==> config.mk <==
export PLATFORM = ihp-sg13g2
export DESIGN_NAME = serial_addsub
export DESIGN_NICKNAME = d
export VERILOG_FILES = /design/src/rtl/serial_addsub.sv
export SDC_FILE = /design/constraint.sdc
export NUM_CORES = 1
export LEC_CHECK = 0
export BUFFER_PORTS_ARGS = -buffer_cell sg13g2_buf_2
export CAP_MARGIN = 20
export CELL_PAD_IN_SITES_DETAIL_PLACEMENT = 1
export CELL_PAD_IN_SITES_GLOBAL_PLACEMENT = 1
export CORE_ASPECT_RATIO = 0.75
export CORE_MARGIN = 20
export CORE_UTILIZATION = 28
export CTS_CLUSTER_SIZE = 7
export DETAILED_ROUTE_END_ITERATION = 8
export PLACE_DENSITY_LB_ADDON = 0.1
export SYNTH_ARGS = -nofsm -noshare
export SYNTH_HDL_FRONTEND = slang
export SYNTH_SLANG_ARGS = --single-unit
==> constraint.sdc <==
create_clock -name CLK -period 1 [get_ports CLK]
set_input_delay 0.1 -clock CLK [delete_from_list [all_inputs] [get_ports CLK]]
set_output_delay 0.1 -clock CLK [all_outputs]
set_load 0.1 [all_outputs]
==> src/rtl/serial_addsub.sv <==
// serial_addsub: digit-serial two's-complement adder/subtractor that
// processes DIGIT bits per cycle behind valid/ready handshakes.
//
// Parameters:
//   WIDTH     operand/result width in bits (default 8)
//   DIGIT     bits processed per RUN cycle; must divide WIDTH (default 2)
// Ports:
//   CLK        rising-edge clock
//   RESETN     asynchronous active-low reset
//   I0, I1     operands A and B, sampled on the accept edge
//   SUB        0 = A+B, 1 = A-B, sampled on the accept edge
//   IN_VALID   operands and SUB are valid
//   IN_READY   high only while idle (ready to accept)
//   O          result
//   COUT       carry out of the MSB (subtract: 1 = no borrow)
//   V          signed overflow
//   OUT_VALID  O/COUT/V valid, held until OUT_READY
//   OUT_READY  consumer takes the result
// Configuration:
//   SERIAL_ADDSUB_SAT_EN  when defined, O saturates on signed overflow
//                         (COUT and V keep their raw values).
module serial_addsub #(
    parameter int WIDTH = 8,
    parameter int DIGIT = 2
) (
    input  logic             CLK,
    input  logic             RESETN,
    input  logic [WIDTH-1:0] I0,
    input  logic [WIDTH-1:0] I1,
    input  logic             SUB,
    input  logic             IN_VALID,
    output logic             IN_READY,
    output logic [WIDTH-1:0] O,
    output logic             COUT,
    output logic             V,
    output logic             OUT_VALID,
    input  logic             OUT_READY
);

    localparam int NDIG = WIDTH / DIGIT;
    localparam int CW = (NDIG > 1) ? $clog2(NDIG) : 1;
    localparam int IW = (WIDTH > 1) ? $clog2(WIDTH) : 1;
    localparam logic [CW-1:0] LAST = CW'(NDIG - 1);

    typedef enum logic [1:0] {
        IDLE,
        RUN,
        DONE
    } state_t;

    state_t state;

    // B is stored already inverted for subtraction, so the datapath
    // is always a plain add with carry-in = latched SUB.
    logic [WIDTH-1:0] a_q;
    logic [WIDTH-1:0] b_q;
    logic [WIDTH-1:0] acc;
    logic             carry;
    logic [CW-1:0]    k;

    logic [IW-1:0]    base;
    logic [DIGIT-1:0] a_dig;
    logic [DIGIT-1:0] b_dig;
    logic [DIGIT-1:0] dsum;
    logic [DIGIT:0]   c;
    logic [WIDTH-1:0] res;
    logic [WIDTH-1:0] o_next;
    logic             v_next;

    // One digit of ripple addition per cycle.
    always_comb begin
        base  = IW'(int'(k) * DIGIT);
        a_dig = a_q[base +: DIGIT];
        b_dig = b_q[base +: DIGIT];
        dsum  = '0;
        c     = '0;
        c[0]  = carry;
        for (int i = 0; i < DIGIT; i++) begin
            dsum[i]  = a_dig[i] ^ b_dig[i] ^ c[i];
            c[i + 1] = (a_dig[i] & b_dig[i]) |
                       (c[i] & (a_dig[i] ^ b_dig[i]));
        end
        res = acc;
        res[base +: DIGIT] = dsum;
        // On the last digit, c[DIGIT-1] is the carry into the MSB.
        v_next = c[DIGIT - 1] ^ c[DIGIT];
    end

`ifdef SERIAL_ADDSUB_SAT_EN
    logic [WIDTH-1:0] sat_val;

    // Clamp toward the sign of A: positive overflow only happens
    // with A non-negative, negative overflow only with A negative.
    always_comb begin
        sat_val = a_q[WIDTH-1] ? {1'b1, {(WIDTH-1){1'b0}}}
                               : {1'b0, {(WIDTH-1){1'b1}}};
        o_next  = v_next ? sat_val : res;
    end
`else
    assign o_next = res;
`endif

    always_ff @(posedge CLK or negedge RESETN) begin
        if (!RESETN) begin
            state     <= IDLE;
            a_q       <= '0;
            b_q       <= '0;
            acc       <= '0;
            carry     <= 1'b0;
            k         <= '0;
            O         <= '0;
            COUT      <= 1'b0;
            V         <= 1'b0;
            OUT_VALID <= 1'b0;
            IN_READY  <= 1'b1;
        end else begin
            unique case (state)
                IDLE: begin
                    if (IN_VALID) begin
                        a_q      <= I0;
                        b_q      <= SUB ? ~I1 : I1;
                        carry    <= SUB;
                        k        <= '0;
                        IN_READY <= 1'b0;
                        state    <= RUN;
                    end
                end
                RUN: begin
                    acc   <= res;
                    carry <= c[DIGIT];
                    if (k == LAST) begin
                        k         <= '0;
                        O         <= o_next;
                        COUT      <= c[DIGIT];
                        V         <= v_next;
                        OUT_VALID <= 1'b1;
                        state     <= DONE;
                    end else begin
                        k <= k + CW'(1);
                    end
                end
                DONE: begin
                    if (OUT_READY) begin
                        OUT_VALID <= 1'b0;
                        IN_READY  <= 1'b1;
                        state     <= IDLE;
                    end
                end
                default: begin
                    OUT_VALID <= 1'b0;
                    IN_READY  <= 1'b1;
                    state     <= IDLE;
                end
            endcase
        end
    end

endmodule
==> ihp-sg13g2_excerpts/config.mk <==
# Some lines of ihp-sg13g2/config.mk
# A value set with ?= is a default, which the design's own settings replace.
export DONT_USE_CELLS += \
sg13g2_lgcp_1 \
sg13g2_sighold \
sg13g2_slgcp_1 \
sg13g2_dfrbp_2
export IO_PLACER_V ?= Metal2
export IO_PLACER_H ?= Metal3
export CORE_MARGIN ?= 17.5
export PLACE_DENSITY ?= 0.65
export MIN_ROUTING_LAYER    ?= Metal2
export MAX_ROUTING_LAYER    ?= Metal5
==> ihp-sg13g2_excerpts/tech.lef <==
# Some lines of ihp-sg13g2/lef/sg13g2_tech.lef
LAYER Metal2
  TYPE ROUTING ;
  DIRECTION VERTICAL ;
  PITCH 0.48 ;
  WIDTH 0.20 ;
END Metal2
LAYER Metal3
  TYPE ROUTING ;
  DIRECTION HORIZONTAL ;
  PITCH 0.42 ;
  WIDTH 0.20 ;
END Metal3
LAYER Metal4
  TYPE ROUTING ;
  DIRECTION VERTICAL ;
  PITCH 0.48 ;
  WIDTH 0.20 ;
END Metal4
LAYER Metal5
  TYPE ROUTING ;
  DIRECTION HORIZONTAL ;
  PITCH 0.42 ;
  WIDTH 0.20 ;
END Metal5
# Some lines of ihp-sg13g2/lef/sg13g2_stdcell.lef
SITE CoreSite
  CLASS CORE ;
  SIZE 0.48 BY 3.78 ;
END CoreSite
==> ihp-sg13g2_excerpts/setRC.tcl <==
# Some lines of ihp-sg13g2/setRC.tcl
# Resistance in kohm and capacitance in pF, per um of wire. Final timing uses extracted values instead.
set_layer_rc -layer Metal2 -resistance 2.53519E-03 -capacitance 1.69121E-04
set_layer_rc -layer Metal3 -resistance 1.54329E-03 -capacitance 1.82832E-04
set_layer_rc -layer Metal4 -resistance 6.31424E-04 -capacitance 1.66454E-04
set_layer_rc -layer Metal5 -resistance 6.84051E-04 -capacitance 8.57431E-05
set_wire_rc -signal -resistance 2.07259E-03 -capacitance 1.73072E-04
set_wire_rc -clock -resistance 2.48603E-03 -capacitance 1.44812E-04
==> ihp-sg13g2_excerpts/cells.lib <==
/* Excerpt of the cell library that the flow read, with its values unchanged. It holds, for a
   selection of cell families, the type with the most instances after synthesis of run 1. Some cells
   of the worst setup path after layout of run 1 are included. Delay tables are given for some arcs
   of that path, cut to the rows and columns near its slews and loads. Of an arc's conditions, only
   those that set its delay on the path are kept. Everything else is left out. */
/* ihp-sg13g2/lib/sg13g2_stdcell_typ_1p20V_25C.lib */
library (sg13g2_stdcell_typ_1p20V_25C) {
  delay_model : table_lookup;
  capacitive_load_unit (1,pf);
  leakage_power_unit : "1pW";
  time_unit : "1ns";
  voltage_unit : "1V";
  input_threshold_pct_fall : 50;
  input_threshold_pct_rise : 50;
  nom_temperature : 25;
  nom_voltage : 1.2;
  output_threshold_pct_fall : 50;
  output_threshold_pct_rise : 50;
  slew_lower_threshold_pct_fall : 20;
  slew_lower_threshold_pct_rise : 20;
  slew_upper_threshold_pct_fall : 80;
  slew_upper_threshold_pct_rise : 80;
  operating_conditions (sg13g2_stdcell_typ_1p20V_25C) {
    process : 1;
    temperature : 25;
    voltage : 1.2;
  }
  lu_table_template (TIMING_DELAY_7x7ds1) {
    variable_1 : input_net_transition;
    variable_2 : total_output_net_capacitance;
  }
  cell (sg13g2_a21oi_1) {
    area : 9.072;
    cell_leakage_power : 114.477;
    pin (Y) {
      direction : "output";
      function : "!((A1*A2)+B1)";
    }
    pin (A1) {
      direction : "input";
      capacitance : 0.00301392;
    }
    pin (A2) {
      direction : "input";
      capacitance : 0.00304949;
    }
    pin (B1) {
      direction : "input";
      capacitance : 0.00287829;
    }
  }
  cell (sg13g2_buf_2) {
    area : 9.072;
    pin (X) {
      direction : "output";
      function : "A";
      timing () {
        related_pin : "A";
        timing_sense : positive_unate;
        timing_type : combinational;
        cell_rise (TIMING_DELAY_7x7ds1) {
          index_1 ("0.0186, 0.0966");
          index_2 ("0.001, 0.0468");
          values ( \
            "0.0560683, 0.126202", \
            "0.0935084, 0.164723" \
          );
        }
      }
    }
    pin (A) {
      direction : "input";
      capacitance : 0.00261926;
    }
  }
  cell (sg13g2_dfrbpq_1) {
    area : 48.9888;
    cell_leakage_power : 510.516;
    pin (Q) {
      direction : "output";
      function : "IQ";
    }
    pin (CLK) {
      direction : "input";
      capacitance : 0.00276968;
    }
    pin (D) {
      direction : "input";
      capacitance : 0.00141962;
    }
    pin (RESET_B) {
      direction : "input";
      capacitance : 0.00508666;
    }
    ff (IQ,IQN) {
      clear : "RESET_B'";
      clocked_on : "CLK";
      next_state : "D";
    }
  }
  cell (sg13g2_dfrbpq_2) {
    area : 50.8032;
    pin (Q) {
      direction : "output";
      function : "IQ";
      timing () {
        related_pin : "CLK";
        timing_sense : non_unate;
        timing_type : rising_edge;
        cell_rise (TIMING_DELAY_7x7ds1) {
          index_1 ("0.0186, 0.0966, 0.174");
          index_2 ("0.001, 0.0468");
          values ( \
            "0.167479, 0.239245", \
            "0.205028, 0.276785", \
            "0.230715, 0.302456" \
          );
        }
      }
    }
    pin (CLK) {
      direction : "input";
      capacitance : 0.00277906;
    }
    pin (D) {
      direction : "input";
      capacitance : 0.00142328;
    }
    pin (RESET_B) {
      direction : "input";
      capacitance : 0.00513072;
    }
    ff (IQ,IQN) {
      clear : "RESET_B'";
      clocked_on : "CLK";
      next_state : "D";
    }
  }
  cell (sg13g2_mux2_1) {
    area : 18.144;
    cell_leakage_power : 246.339;
    pin (X) {
      direction : "output";
      function : "(!S*A0)+(S*A1)";
    }
    pin (A0) {
      direction : "input";
      capacitance : 0.00278055;
    }
    pin (A1) {
      direction : "input";
      capacitance : 0.00288461;
    }
    pin (S) {
      direction : "input";
      capacitance : 0.00505031;
    }
  }
  cell (sg13g2_mux4_1) {
    area : 38.1024;
    pin (X) {
      direction : "output";
      function : "(A0*(!S0*!S1))+(A1*(S0*!S1))+(A2*(!S0*S1))+(A3*(S0*S1))";
      timing () {
        related_pin : "S0";
        timing_sense : negative_unate;
        timing_type : combinational;
        when : "(A2 * !A3 * S1)";
        cell_fall (TIMING_DELAY_7x7ds1) {
          index_1 ("0.0186, 0.0966, 0.174");
          index_2 ("0.0234, 0.039");
          values ( \
            "0.275779, 0.316005", \
            "0.315231, 0.355565", \
            "0.3404, 0.380296" \
          );
        }
      }
    }
    pin (A0) {
      direction : "input";
      capacitance : 0.0027824;
    }
    pin (A1) {
      direction : "input";
      capacitance : 0.00275974;
    }
    pin (A2) {
      direction : "input";
      capacitance : 0.00278105;
    }
    pin (A3) {
      direction : "input";
      capacitance : 0.00284281;
    }
    pin (S0) {
      direction : "input";
      capacitance : 0.00824878;
    }
    pin (S1) {
      direction : "input";
      capacitance : 0.00501805;
    }
  }
  cell (sg13g2_nand3_1) {
    area : 9.072;
    pin (Y) {
      direction : "output";
      function : "!(A*B*C)";
      timing () {
        related_pin : "A";
        timing_sense : negative_unate;
        timing_type : combinational;
        cell_rise (TIMING_DELAY_7x7ds1) {
          index_1 ("0.0966, 0.174, 0.3294");
          index_2 ("0.001, 0.0234");
          values ( \
            "0.0492942, 0.132368", \
            "0.0610425, 0.166523", \
            "0.0764684, 0.219743" \
          );
        }
      }
    }
    pin (A) {
      direction : "input";
      capacitance : 0.00287977;
    }
    pin (B) {
      direction : "input";
      capacitance : 0.00300949;
    }
    pin (C) {
      direction : "input";
      capacitance : 0.00297917;
    }
  }
  cell (sg13g2_nand4_1) {
    area : 10.8864;
    pin (Y) {
      direction : "output";
      function : "!(A*B*C*D)";
      timing () {
        related_pin : "C";
        timing_sense : negative_unate;
        timing_type : combinational;
        cell_fall (TIMING_DELAY_7x7ds1) {
          index_1 ("0.0966, 0.174, 0.3294, 0.6408");
          index_2 ("0.001, 0.0234, 0.039");
          values ( \
            "0.10484, 0.287102, 0.410026", \
            "0.122763, 0.31317, 0.436788", \
            "0.149237, 0.359991, 0.487556", \
            "0.184844, 0.43981, 0.57861" \
          );
        }
      }
    }
    pin (A) {
      direction : "input";
      capacitance : 0.00287103;
    }
    pin (B) {
      direction : "input";
      capacitance : 0.00301034;
    }
    pin (C) {
      direction : "input";
      capacitance : 0.00302907;
    }
    pin (D) {
      direction : "input";
      capacitance : 0.00299934;
    }
  }
  cell (sg13g2_nor2_1) {
    area : 7.2576;
    cell_leakage_power : 82.9235;
    pin (Y) {
      direction : "output";
      function : "!(A+B)";
    }
    pin (A) {
      direction : "input";
      capacitance : 0.00304068;
    }
    pin (B) {
      direction : "input";
      capacitance : 0.00291906;
    }
  }
  cell (sg13g2_xnor2_1) {
    area : 14.5152;
    cell_leakage_power : 194.767;
    pin (Y) {
      direction : "output";
      function : "!(A^B)";
    }
    pin (A) {
      direction : "input";
      capacitance : 0.00562179;
    }
    pin (B) {
      direction : "input";
      capacitance : 0.00508831;
    }
  }
  cell (sg13g2_xor2_1) {
    area : 14.5152;
    pin (X) {
      direction : "output";
      function : "(A^B)";
      timing () {
        related_pin : "B";
        timing_sense : non_unate;
        timing_type : combinational;
        cell_rise (TIMING_DELAY_7x7ds1) {
          index_1 ("0.0186, 0.0966, 0.174");
          index_2 ("0.001, 0.0234");
          values ( \
            "0.0503842, 0.183117", \
            "0.0767082, 0.215298", \
            "0.0917659, 0.242442" \
          );
        }
      }
    }
    pin (A) {
      direction : "input";
      capacitance : 0.00574527;
    }
    pin (B) {
      direction : "input";
      capacitance : 0.00513561;
    }
  }
}
Yosys cells after proc, flatten, opt, wreduce, memory -nomap -nowiden
Index checks and enable logic that the tools add are counted.
{ "totals": {"reg_bits": 41, "inputBits": 21} }
{ "op_classes": {"add_sub_neg": 2, "n_eq_ne": 6, "n_shift": 4, "n_mux": 17, "bitwise": 14, "n_reduce_logical": 8} }
{ "ops": {"columns": ["cell", "n"], "rows": [
  ["$shiftx 8x4->2", 2],
  ["$mux 2", 5],
  ["$reduce_and 3->1", 3],
  ["$bwmux 8", 1],
  ["$mux 8", 1],
  ["$not 8->8", 1],
  ["$shift 2x5->8 const A", 1],
  ["$shiftx 2x5->8", 1],
  ["$ne 2x2->1 const B", 3],
  ["$pmux 1 s3", 2],
  ["$pmux 2 s3", 1],
  ["$reduce_and 2->1", 3],
  ["$mux 1", 5],
  ["$neg 3->5", 1],
  ["$xor 1x1->1", 5],
  ["$and 1x1->1", 4],
  ["$eq 2x2->1 const B", 2],
  ["$pmux 2 s2", 1],
  ["$add 2x1->2 const B", 1],
  ["$eq 2x1->1 const B", 1],
  ["$logic_not 2->1", 1],
  ["$not 1->1", 2],
  ["$or 1x1->1", 2],
  ["$pmux 1 s2", 1],
  ["$reduce_bool 2->1", 1]
]} }

Longest topological paths before layout
Gate-level depths: netlist of run 1.
{ "logic_depth": {"depth_word": 7, "depth_mapped": 6} }

Worst setup path before layout of run 1
OpenSTA, ideal clock, no wires.
{ "synth_timing": {"kind": "reg2reg", "start": "reg k[1]", "end": "reg COUT", "arrival_time_ps": 981, "required_time_ps": 877, "setup_slack_ps": -103, "path_stages_with_launch": 6, "period_less_slack_ps": 1103, "cell_sequence": "dfrbpq_1 buf_16 mux4_1 o21ai_1 a21o_1 a21oi_1"} }
{ "synth_via": {"elab_chain_cells": 6, "elab_cells_between_ends": 12, "classes_between": "eq/ne: 1; shift: 2; bitwise: 8; reduce/logical: 1"} }
{ "synth_lines": {"columns": ["element", "line_no", "text"], "rows": [
  ["start, declared", "59", "logic [CW-1:0] k;"],
  ["start signal, assigned", "139", "k <= k + CW'(1);"],
  ["$shiftx 8x4->2 (on tied branches)", "73, 74", null],
  ["$xor 1x1->1", "81", "(c[i] & (a_dig[i] ^ b_dig[i]));"],
  ["$and 1x1->1", "81", null],
  ["$or 1x1->1", "80", "c[i + 1] = (a_dig[i] & b_dig[i]) |"],
  ["$and 1x1->1", "81", null],
  ["$or 1x1->1", "80", null],
  ["end signal, assigned", "134", "COUT <= c[DIGIT];"],
  ["end, declared", "34", "output logic COUT,"]
]} }
Several ways; a longest one is shown, not always the timed one.
A chain may end at the register's enable or synchronous reset.

Worst setup path in the final report of run 1
{ "layout_timing": {"start": "reg k[0]", "end": "reg acc[3]"} }
{ "layout_via": {"elab_chain_cells": 7, "elab_cells_between_ends": 13, "classes_between": "add/sub: 1; shift: 4; mux: 1; bitwise: 7"} }
{ "layout_lines": {"columns": ["element", "line_no", "text"], "rows": [
  ["$shiftx 8x4->2 (on tied branches)", "73, 74", null],
  ["$xor 1x1->1", "79, 81", null],
  ["$and 1x1->1", "81", null],
  ["$or 1x1->1", "80", null],
  ["$xor 1x1->1", "79", "dsum[i] = a_dig[i] ^ b_dig[i] ^ c[i];"],
  ["$shiftx 2x5->8", "84", "res[base +: DIGIT] = dsum;"],
  ["$bwmux 8 (*)", "84", null],
  ["end signal, assigned", "129", "acc <= res;"],
  ["end, declared", "57", "logic [WIDTH-1:0] acc;"]
]} }
Every way passes the cells marked *; elsewhere a longest branch is shown, timed or not.

Cells and area after synthesis of run 1, for the excerpt's cell types
{ "synth_cells_by_type": {"columns": ["cell_type", "n", "total_area_um2"], "rows": [
  ["dfrbpq_1", 39, 1910.6],
  ["mux2_1", 18, 326.6],
  ["nor2_1", 12, 87.1],
  ["xnor2_1", 11, 159.7],
  ["a21oi_1", 11, 99.8],
  ["nand4_1", 10, 108.9],
  ["nand3_1", 6, 54.4],
  ["mux4_1", 4, 152.4],
  ["buf_2", 2, 18.1],
  ["xor2_1", 1, 14.5],
  ["types not in the excerpt (18)", 45, 462.6],
  ["all cells", 159, 3394.7]
]} }

Slew, load and delay along the final worst setup path of run 1
With extracted wires. A load is pins plus wire; the timer also models wire resistance, so a delay can differ from the table's value at that load.
{ "layout_launch": {"kind": "reg2reg", "launch_clock_arrival_ns": 0.2265} }
{ "layout_path_arcs": {"columns": ["cell_type", "pins", "edges", "wire_delay_in_ns", "in_slew_ns", "fanout", "output_load_pF", "cell_delay_ns", "t_out_ns"], "rows": [
  ["dfrbpq_2", "CLK to Q", "rise to rise", 0.0000, 0.0398, 4, 0.0235, 0.2129, 0.4394],
  ["buf_2", "A to X", "rise to rise", 0.0001, 0.0594, 1, 0.0115, 0.0918, 0.5313],
  ["mux4_1", "S0 to X", "rise to fall", 0.0001, 0.0355, 4, 0.0240, 0.2857, 0.8171],
  ["xor2_1", "B to X", "fall to rise", 0.0005, 0.0999, 4, 0.0194, 0.1916, 1.0092],
  ["nand4_1", "C to Y", "rise to fall", 0.0002, 0.1854, 1, 0.0058, 0.1654, 1.1748],
  ["nand3_1", "A to Y", "fall to rise", 0.0001, 0.1094, 1, 0.0026, 0.0574, 1.2322]
]} }
{ "layout_path_end": {"arrival_time_ns": 1.2322, "required_time_ns": 1.1069, "setup_slack_ns": -0.1253} }

==> flow_summary.toml, run 1 <==
[timing]
relSlewSlack_pct = 90.6
setup-violations-final = 11
layout_min_cycle_time_ps = 1130
drv_fanout = 0
final_max_slew_viol_count = 0
rsz0062_at_grt = "true"
tightestPinTransition_ps = 237
fin_skew_ps = 5.84
finalHoldViolations = 0
setup_slack_ps = -125
max_freq_mhz = 889
period_share_pct = 113
whs_ps = 57.4
setup_tns_ps = -1000

[routing]
wl_per_cell_um = 28.1
vias_per_cell = 6.13
num_vias = 1470
drtPass1Iterations = 4
dr.first_iter.drc_count = 63
ant_nets = 0
drt_wl_total_mm = 6.74
drc_errors = 0

[die]
fp.dieArea_um2 = 22600
initial_core_util_pct = 29.5
dieHeight_um = 135
die_w_um = 167
core_region_area_um2 = 11500
nWellTaps = 0
io_pins = 33
placementRows = 24

[hold_path]
min_path_cells = 2
hold_end = "a_q[7]"
worstHoldStart = "I0[7]"
min_path_type = "input pin to flop"

[pwr]
vdd_drop_max_mv = 16.5
power.total_mw = 7.55
power-per-cell-area_nw_per_um2 = 1840
p_leak_nw = 463

[final_layout]
area_growth_pct = 20.8
multi_input_area_um2 = 1350
drive_above_1_share_pct = 25.4
register_area_um2 = 1910
layout.nets = 256
fin_util_pct = 35.7
instances_no_fill = 240
finalInstanceArea_um2 = 4100
nFillCells = 803
n_antenna_cell = 0

[yosys]
synth_top_area_share_pct = 56.3
yosysWarningCount = 1
seq_area_frac_synth_pct = 56.3
synthCells = 159
syn_area_per_cell_um2 = 21.4
yosys.area.top_type = "dfrbpq_1"
yosys-top-cells-area = "dfrbpq_1 56%, mux2_1 9.6%, xnor2_1 4.7%"
ys_types = 28
yosys_register_bits = 39
synth.cell_area_um2 = 3390
synthesis.nets = 180

[clock_tree]
cts_hold_buf = 0
cts_buffer_depth = 2
clock-sinks = 39
htreeDepth = 3
clk_pin_slew_worst_paths_ps = 40
cts-root-buf = "buf_4"
clk_latency_ps = 230
numCtsBuffers = 9
cts_tree = "done"

[placement]
place_congestion = 0.482
placed_area_um2 = 3890
io_buffers = 32
dp.cells = 222
preCtsSetupSlack_ps = -151
hpwl_mm = 5.38

[critical_path]
crit_type = "flop to flop"
path_max_fanout = 4
worstPathRequired_ps = 1110
r2r_cells = 5
cp.arrival_ps = 1230
worst_setup_path_end_kind = "flop"
reg2reg_slack_ps = -130
worstSetupStartpointType = "flop"
worstReg2RegEnd = "acc[3]"
rr_startpoint = "k[0]"

[global_routing]
grt_overflow = 0
grt_pass1_wl_mm = 10.7
grt_pass1_vias = 1721
track_usage_pct = 4.34
grt_start_max_net_pins = 9
antenna_found_initial = 0

[run_status]
violations = "setup timing"
status = "finished, violations left"

[flow_run]
cap_violations = 0
==> layout make-up <==
type / instances / area share, %
Clock buffer: 15 / 4.25
Multi-Input combinational cell: 107 / 33.0
Inverter: 5 / 0.664
Sequential cell: 39 / 46.7
Clock inverter: 1 / 0.133
Timing Repair Buffer: 73 / 15.3
==> per-layer routing <==
layer	vias up	wire length [µm]	global-route usage, %
Metal5	-	0	0
Metal2	685	3380	10.1
Metal4	0	99	0
Metal3	21	3260	7.54
Metal1	764	-	-
==> cells in the mapped netlist (all sizes together) <==
master,count
dfrbpq,39
mux2,18
nor2,13
a21oi,11
xnor2,11
nand4,10
o21ai,10
buf,8
nand3,6
inv,5
nand2b,5
mux4,4
a21o,3
nand2,3
nor3,3
a22oi,2
nor2b,2
or2,2
a221oi,1
and2,1
nand3b,1
xor2,1
==> critical path, cell delays in order, from the launching register on <==
cell and delay (ps):
dfrbpq_2 210, buf_2 90, mux4_1 290, xor2_1 190, nand4_1 170, nand3_1 60
==> worst max path at each step <==
| stage | start | end | cells after the start |
|---|---|---|---|
| 2_1_floorplan | k[1] | COUT | 5 |
| 3_3_place_gp | k[0] | acc[0] | 5 |
| 3_5_place_dp | k[0] | acc[3] | 5 |
| 4_1_cts | k[1] | acc[3] | 5 |
| 5_1_grt | k[1] | acc[3] | 5 |
| 6_report | k[0] | acc[3] | 5 |
==> placed cells by master (no fill, tap or decap), types with 2 or more instances in the layout <==
cell / n
a21o_1: 2
a21oi_1: 11
a22oi_1: 2
buf_1: 36
buf_2: 41
buf_4: 10
dfrbpq_1: 37
dfrbpq_2: 2
inv_1: 6
mux2_1: 18
mux4_1: 4
nand2_2: 2
nand2b_1: 5
nand3_1: 6
nand4_1: 10
nor2_1: 12
nor2b_1: 2
nor3_1: 2
o21ai_1: 10
xnor2_1: 11
==> registers in the layout, indices dropped and copies added (netlist names) <==
name,count
V,1
OUT_VALID,1
O,8
state,2
a_q,8
carry,1
acc,6
IN_READY,1
b_q,8
k,2
COUT,1
==> logic make-up (layout without fill, tap and decap cells) <==
kind of cell | Yosys count | count (layout) | share of synthesized area, %
AND/OR/NAND/NOR | 46 | 46 | 12.5
flip-flops | 39 | 39 | 56.3
AO/OA/AOI/OAI | 27 | 27 | 7.80
multiplexers | 22 | 22 | 14.1
buffers and inverters | 13 | 94 | 4.22
XOR/XNOR | 12 | 12 | 5.13
==> report_power, final <==
group,switching [mW],internal [mW]
Sequential,0.294,3.17
Clock,0.362,0.400
Combinational,2.01,1.32
==> timing repair <==
item | in CTS | in global routing
gates resized for setup | 5 | 2
setup buffers | 2 | 0
endpoints found under the setup margin | 18 | 16
pin swaps | 10 | 2
Note: power is estimated with default switching activity, not from simulation.
==> run 2, diff against run 1 <==
MAX_ROUTING_LAYER = Metal4   (was unset)
==> flow_summary.toml, run 2 (same netlist as run 1, synthesis figures left out) <==
[final_layout]
drive_above_1_share_pct = 25.4
largest_registers = "O x8, a_q x8, b_q x8"
fin_util_pct = 35.7
most-common-layout-cells = "41 x buf_2, 37 x dfrbpq_1, 36 x buf_1, 18 x mux2_1, 12 x nor2_1"
final_common_cell = "buf_2"
n_antenna_cell = 0
nFillCells = 803
area_growth_pct = 20.8
layout.nets = 256

[global_routing]
grt_start_max_net_pins = 9
grt_pass1_wl_mm = 10.7
grt_pass1_vias = 1737
track_usage_pct = 6.05
antenna_found_initial = 0
grt_overflow = 0

[clock_tree]
cts_buffer_depth = 2
clock-sinks = 39
numCtsBuffers = 9
htreeDepth = 3
cts-root-buf = "buf_4"
cts_tree = "done"
clk_pin_slew_worst_paths_ps = 40
clk_latency_ps = 230

[die]
dieHeight_um = 135
core_region_area_um2 = 11500
nWellTaps = 0
fp.dieArea_um2 = 22600
io_pins = 33
placementRows = 24
initial_core_util_pct = 29.5
die_w_um = 167

[routing]
num_vias = 1484
ant_nets = 0
dr.first_iter.drc_count = 73
vias_per_cell = 6.18
drtPass1Iterations = 4
drc_errors = 0
drt_wl_total_mm = 6.75
wl_per_cell_um = 28.1

[timing]
period_share_pct = 114
fin_skew_ps = 6.12
tightestPinTransition_ps = 231
setup_slack_ps = -139
finalHoldViolations = 0
setup-violations-final = 11
layout_min_cycle_time_ps = 1140
final_max_slew_viol_count = 0
relSlewSlack_pct = 90.8
rsz0062_at_grt = "true"
drv_fanout = 0
max_freq_mhz = 878

[critical_path]
crit_type = "flop to flop"
worst_setup_path_end_kind = "flop"
worstSetupStartpointType = "flop"
worstPathRequired_ps = 1110
path_max_fanout = 4
cp.arrival_ps = 1250

[pwr]
power.total_mw = 7.57
vdd_drop_max_mv = 16.8
power-per-cell-area_nw_per_um2 = 1850
p_leak_nw = 463

[placement]
io_buffers = 32
hpwl_mm = 5.38
place_congestion = 0.595

[hold_path]
min_path_type = "input pin to flop"

[flow_run]
cap_violations = 0

[run_status]
violations = "setup timing"
status = "finished, violations left"
==> run 2: cell counts in the layout (fill, tap and decap cells not counted) <==
Identical to the previous run, type by type.
==> run 2: per-stage QoR <==
step                setup TNS, ps  area (µm²)  hold WS [ps]  worst slack, ps  instances
floorplan                    -275        3400           197            -57.7        159
global placement            -1210        3890           290             -128        222
detailed placement          -1530        3890           292             -151        222
CTS                         -1060        4100          38.3             -115        240
global route                -1780        4100          27.9             -178        240
finish                      -1090        4100          53.9             -139        240
==> run 2: metal layers <==
metal	wire length [µm]	track usage [%]	up-vias
Metal1	-	-	767
Metal2	3430	10.1	701
Metal3	3280	7.54	16
Metal4	39	0	0
Metal5	0	-	-
==> run 2: cell type report <==
| cell class | instances | area [µm²] | area share (%) |
|---|---|---|---|
| flip-flops and latches | 39 | 1910 | 46.7 |
| multi-input cells | 107 | 1350 | 33.0 |
| repair buffers | 73 | 628 | 15.3 |
| clock buffers | 15 | 174 | 4.25 |
| inverters | 5 | 27.2 | 0.664 |
| clock inverters | 1 | 5.44 | 0.133 |
==> run 2: where the power goes <==
part           switching (mW)  internal (mW)  total (mW)
combinational            2.02           1.32        3.34
clock                   0.365          0.400       0.765
sequential              0.293           3.17        3.46
total                    2.68           4.89        7.57
==> run 2: critical path, cell delays in order (launching register included) <==
cell      delay (ps)
dfrbpq_2         210
buf_2             90
mux4_1           280
xor2_1           200
nand4_1          170
nand3_1           60
==> run 2: final timing paths <==
| check | from | endpoint | slack, ps | cells past startpoint |
|---|---|---|---|---|
| worst max register to register | k[0] | acc[3] | -140 | 5 |
| min in group asynchronous | RESETN | carry | 100 | 1 |
| max in group asynchronous | RESETN | OUT_VALID | 600 | 2 |
| worst min register to register | b_q[5] | b_q[5] | 310 | 2 |
| worst min-delay path | I0[7] | a_q[7] | 50 | 2 |
| worst max-delay path | k[0] | acc[3] | -140 | 5 |
==> run 2: repair_timing <==
item                                    CTS  global route
pin swaps                                10             2
setup buffers                             2             0
gates resized for setup                   5             2
endpoints found under the setup margin   18            16
hold buffers                              0             0
==> run 3, diff against run 2 <==
PLACE_DENSITY_LB_ADDON = 0.05   (was 0.1)
==> flow_summary.toml, run 3 (same netlist as run 1, synthesis figures left out) <==
[run_status]
status = "finished, violations left"
violations = "setup timing"

[critical_path]
reg2reg_slack_ps = -160
worstReg2RegEnd = "acc[3]"
r2r_cells = 5
rr_startpoint = "k[0]"
worstPathRequired_ps = 1110
worstSetupStartpointType = "flop"
crit_type = "flop to flop"
worst_setup_path_end_kind = "flop"
cp.arrival_ps = 1270
crit_path_start = "k[0]"
path_max_fanout = 6

[timing]
drv_fanout = 0
max_freq_mhz = 859
fin_skew_ps = 5.22
relSlewSlack_pct = 90.7
period_share_pct = 116
setup-violations-final = 11
layout_min_cycle_time_ps = 1160
whs_ps = 57.0
setup_slack_ps = -164
setup_tns_ps = -1390
rsz0062_at_grt = "true"
tightestPinTransition_ps = 233
final_max_slew_viol_count = 0
finalHoldViolations = 0

[final_layout]
largest_registers = "O x8, a_q x8, b_q x8"
n_antenna_cell = 0
layout.nets = 260
area_growth_pct = 26.7
most-common-layout-cells = "40 x buf_2, 37 x dfrbpq_1, 33 x buf_1, 18 x mux2_1, 12 x nor2_1"
drive_above_1_share_pct = 27.0
final_common_cell = "buf_2"

[flow_run]
cap_violations = 0

[hold_path]
min_path_type = "input pin to flop"
min_path_cells = 2
worstHoldStart = "I0[6]"
hold_end = "a_q[6]"

[routing]
drtPass1Iterations = 4
metal2_length_mm = 3.61
drt_wl_total_mm = 7.12
ant_nets = 0
wl_per_cell_um = 29.2
vias_per_cell = 6.14
metal3_length_mm = 3.41
dr.first_iter.drc_count = 66
dr_wl_metal4_um = 96
num_vias = 1498
drc_errors = 0

[placement]
preCtsSetupSlack_ps = -152
place_congestion = 0.591
hpwl_mm = 5.54
io_buffers = 32

[die]
fp.dieArea_um2 = 22600
placementRows = 24
dieHeight_um = 135
core_region_area_um2 = 11500
nWellTaps = 0
io_pins = 33
initial_core_util_pct = 29.5
die_w_um = 167

[clock_tree]
htreeDepth = 3
numCtsBuffers = 9
clock-sinks = 39
clk_pin_slew_worst_paths_ps = 40
cts-root-buf = "buf_4"
cts_tree = "done"
cts_buffer_depth = 2
cts_hold_buf = 0
clk_latency_ps = 230

[pwr]
power-per-cell-area_nw_per_um2 = 1820
p_leak_nw = 458
vdd_drop_max_mv = 18.0

[global_routing]
grt_overflow = 0
antenna_found_initial = 0
grt_pass1_vias = 1655
grt_pass1_wl_mm = 11.0
track_usage_pct = 6.31
grt_start_max_net_pins = 9
-- run 3: changes by cell type in the layout (fill, tap and decap cells not counted), sizes merged --
| cell | delta |
|---|---|
| buf | +4 |
-- run 3: worst max path at each step --
stage / slack [ps] / depth (start not counted) / endpoint
floorplan: -60 / 5 / COUT
global placement: -130 / 7 / O[7]
detailed placement: -150 / 5 / acc[3]
CTS: -120 / 5 / acc[3]
global route: -190 / 5 / COUT
finish: -160 / 5 / acc[3]
-- run 3: stage by stage --
stage / area [µm²] / utilization, % / cells / power [mW]
after floorplan: 3400 / - / 159 / 5.85
after global placement: 3880 / 33.8 / 218 / 6.70
after detailed placement: 3880 / 33.8 / 218 / 6.76
after CTS: 4190 / 36.5 / 241 / 7.74
after global routing: 4300 / 37.4 / 244 / 8.27
final: 4300 / 37.4 / 244 / 7.84
-- run 3: timing repair --
action | in CTS | in global routing
endpoints found under the setup margin | 18 | 28
pin swaps | 8 | 6
setup buffers | 7 | 3
gates cloned | 0 | 0
gates resized for setup | 10 | 8
-- run 3: report_power, final --
group	total [mW]	switching, mW	internal, mW
combinational	3.60	2.05	1.55
sequential	3.49	0.318	3.17
clock	0.760	0.360	0.400
total	7.84	2.72	5.12
-- run 3: per-layer routing --
| metal | share of wire (%) | GRT usage (%) |
|---|---|---|
| Metal5 | 0 | - |
| Metal4 | 1.3 | 0 |
| Metal3 | 48 | 7.94 |
| Metal2 | 51 | 10.4 |
-- run 3: critical path, cell delays in order (launching register included) --
cell and delay (ps):
dfrbpq_2 230, mux4_1 300, o21ai_1 150, buf_2 150, nand4_1 160, nand3_1 60
-- run 3: final cells by class --
type                            count  area (µm²)
Clock inverter                      1        5.44
Multi-Input combinational cell    107        1350
Sequential cell                    39        1910
Inverter                            5        27.2
Clock buffer                       15         174
Fill cell                         790        7200
Timing Repair Buffer               77         829
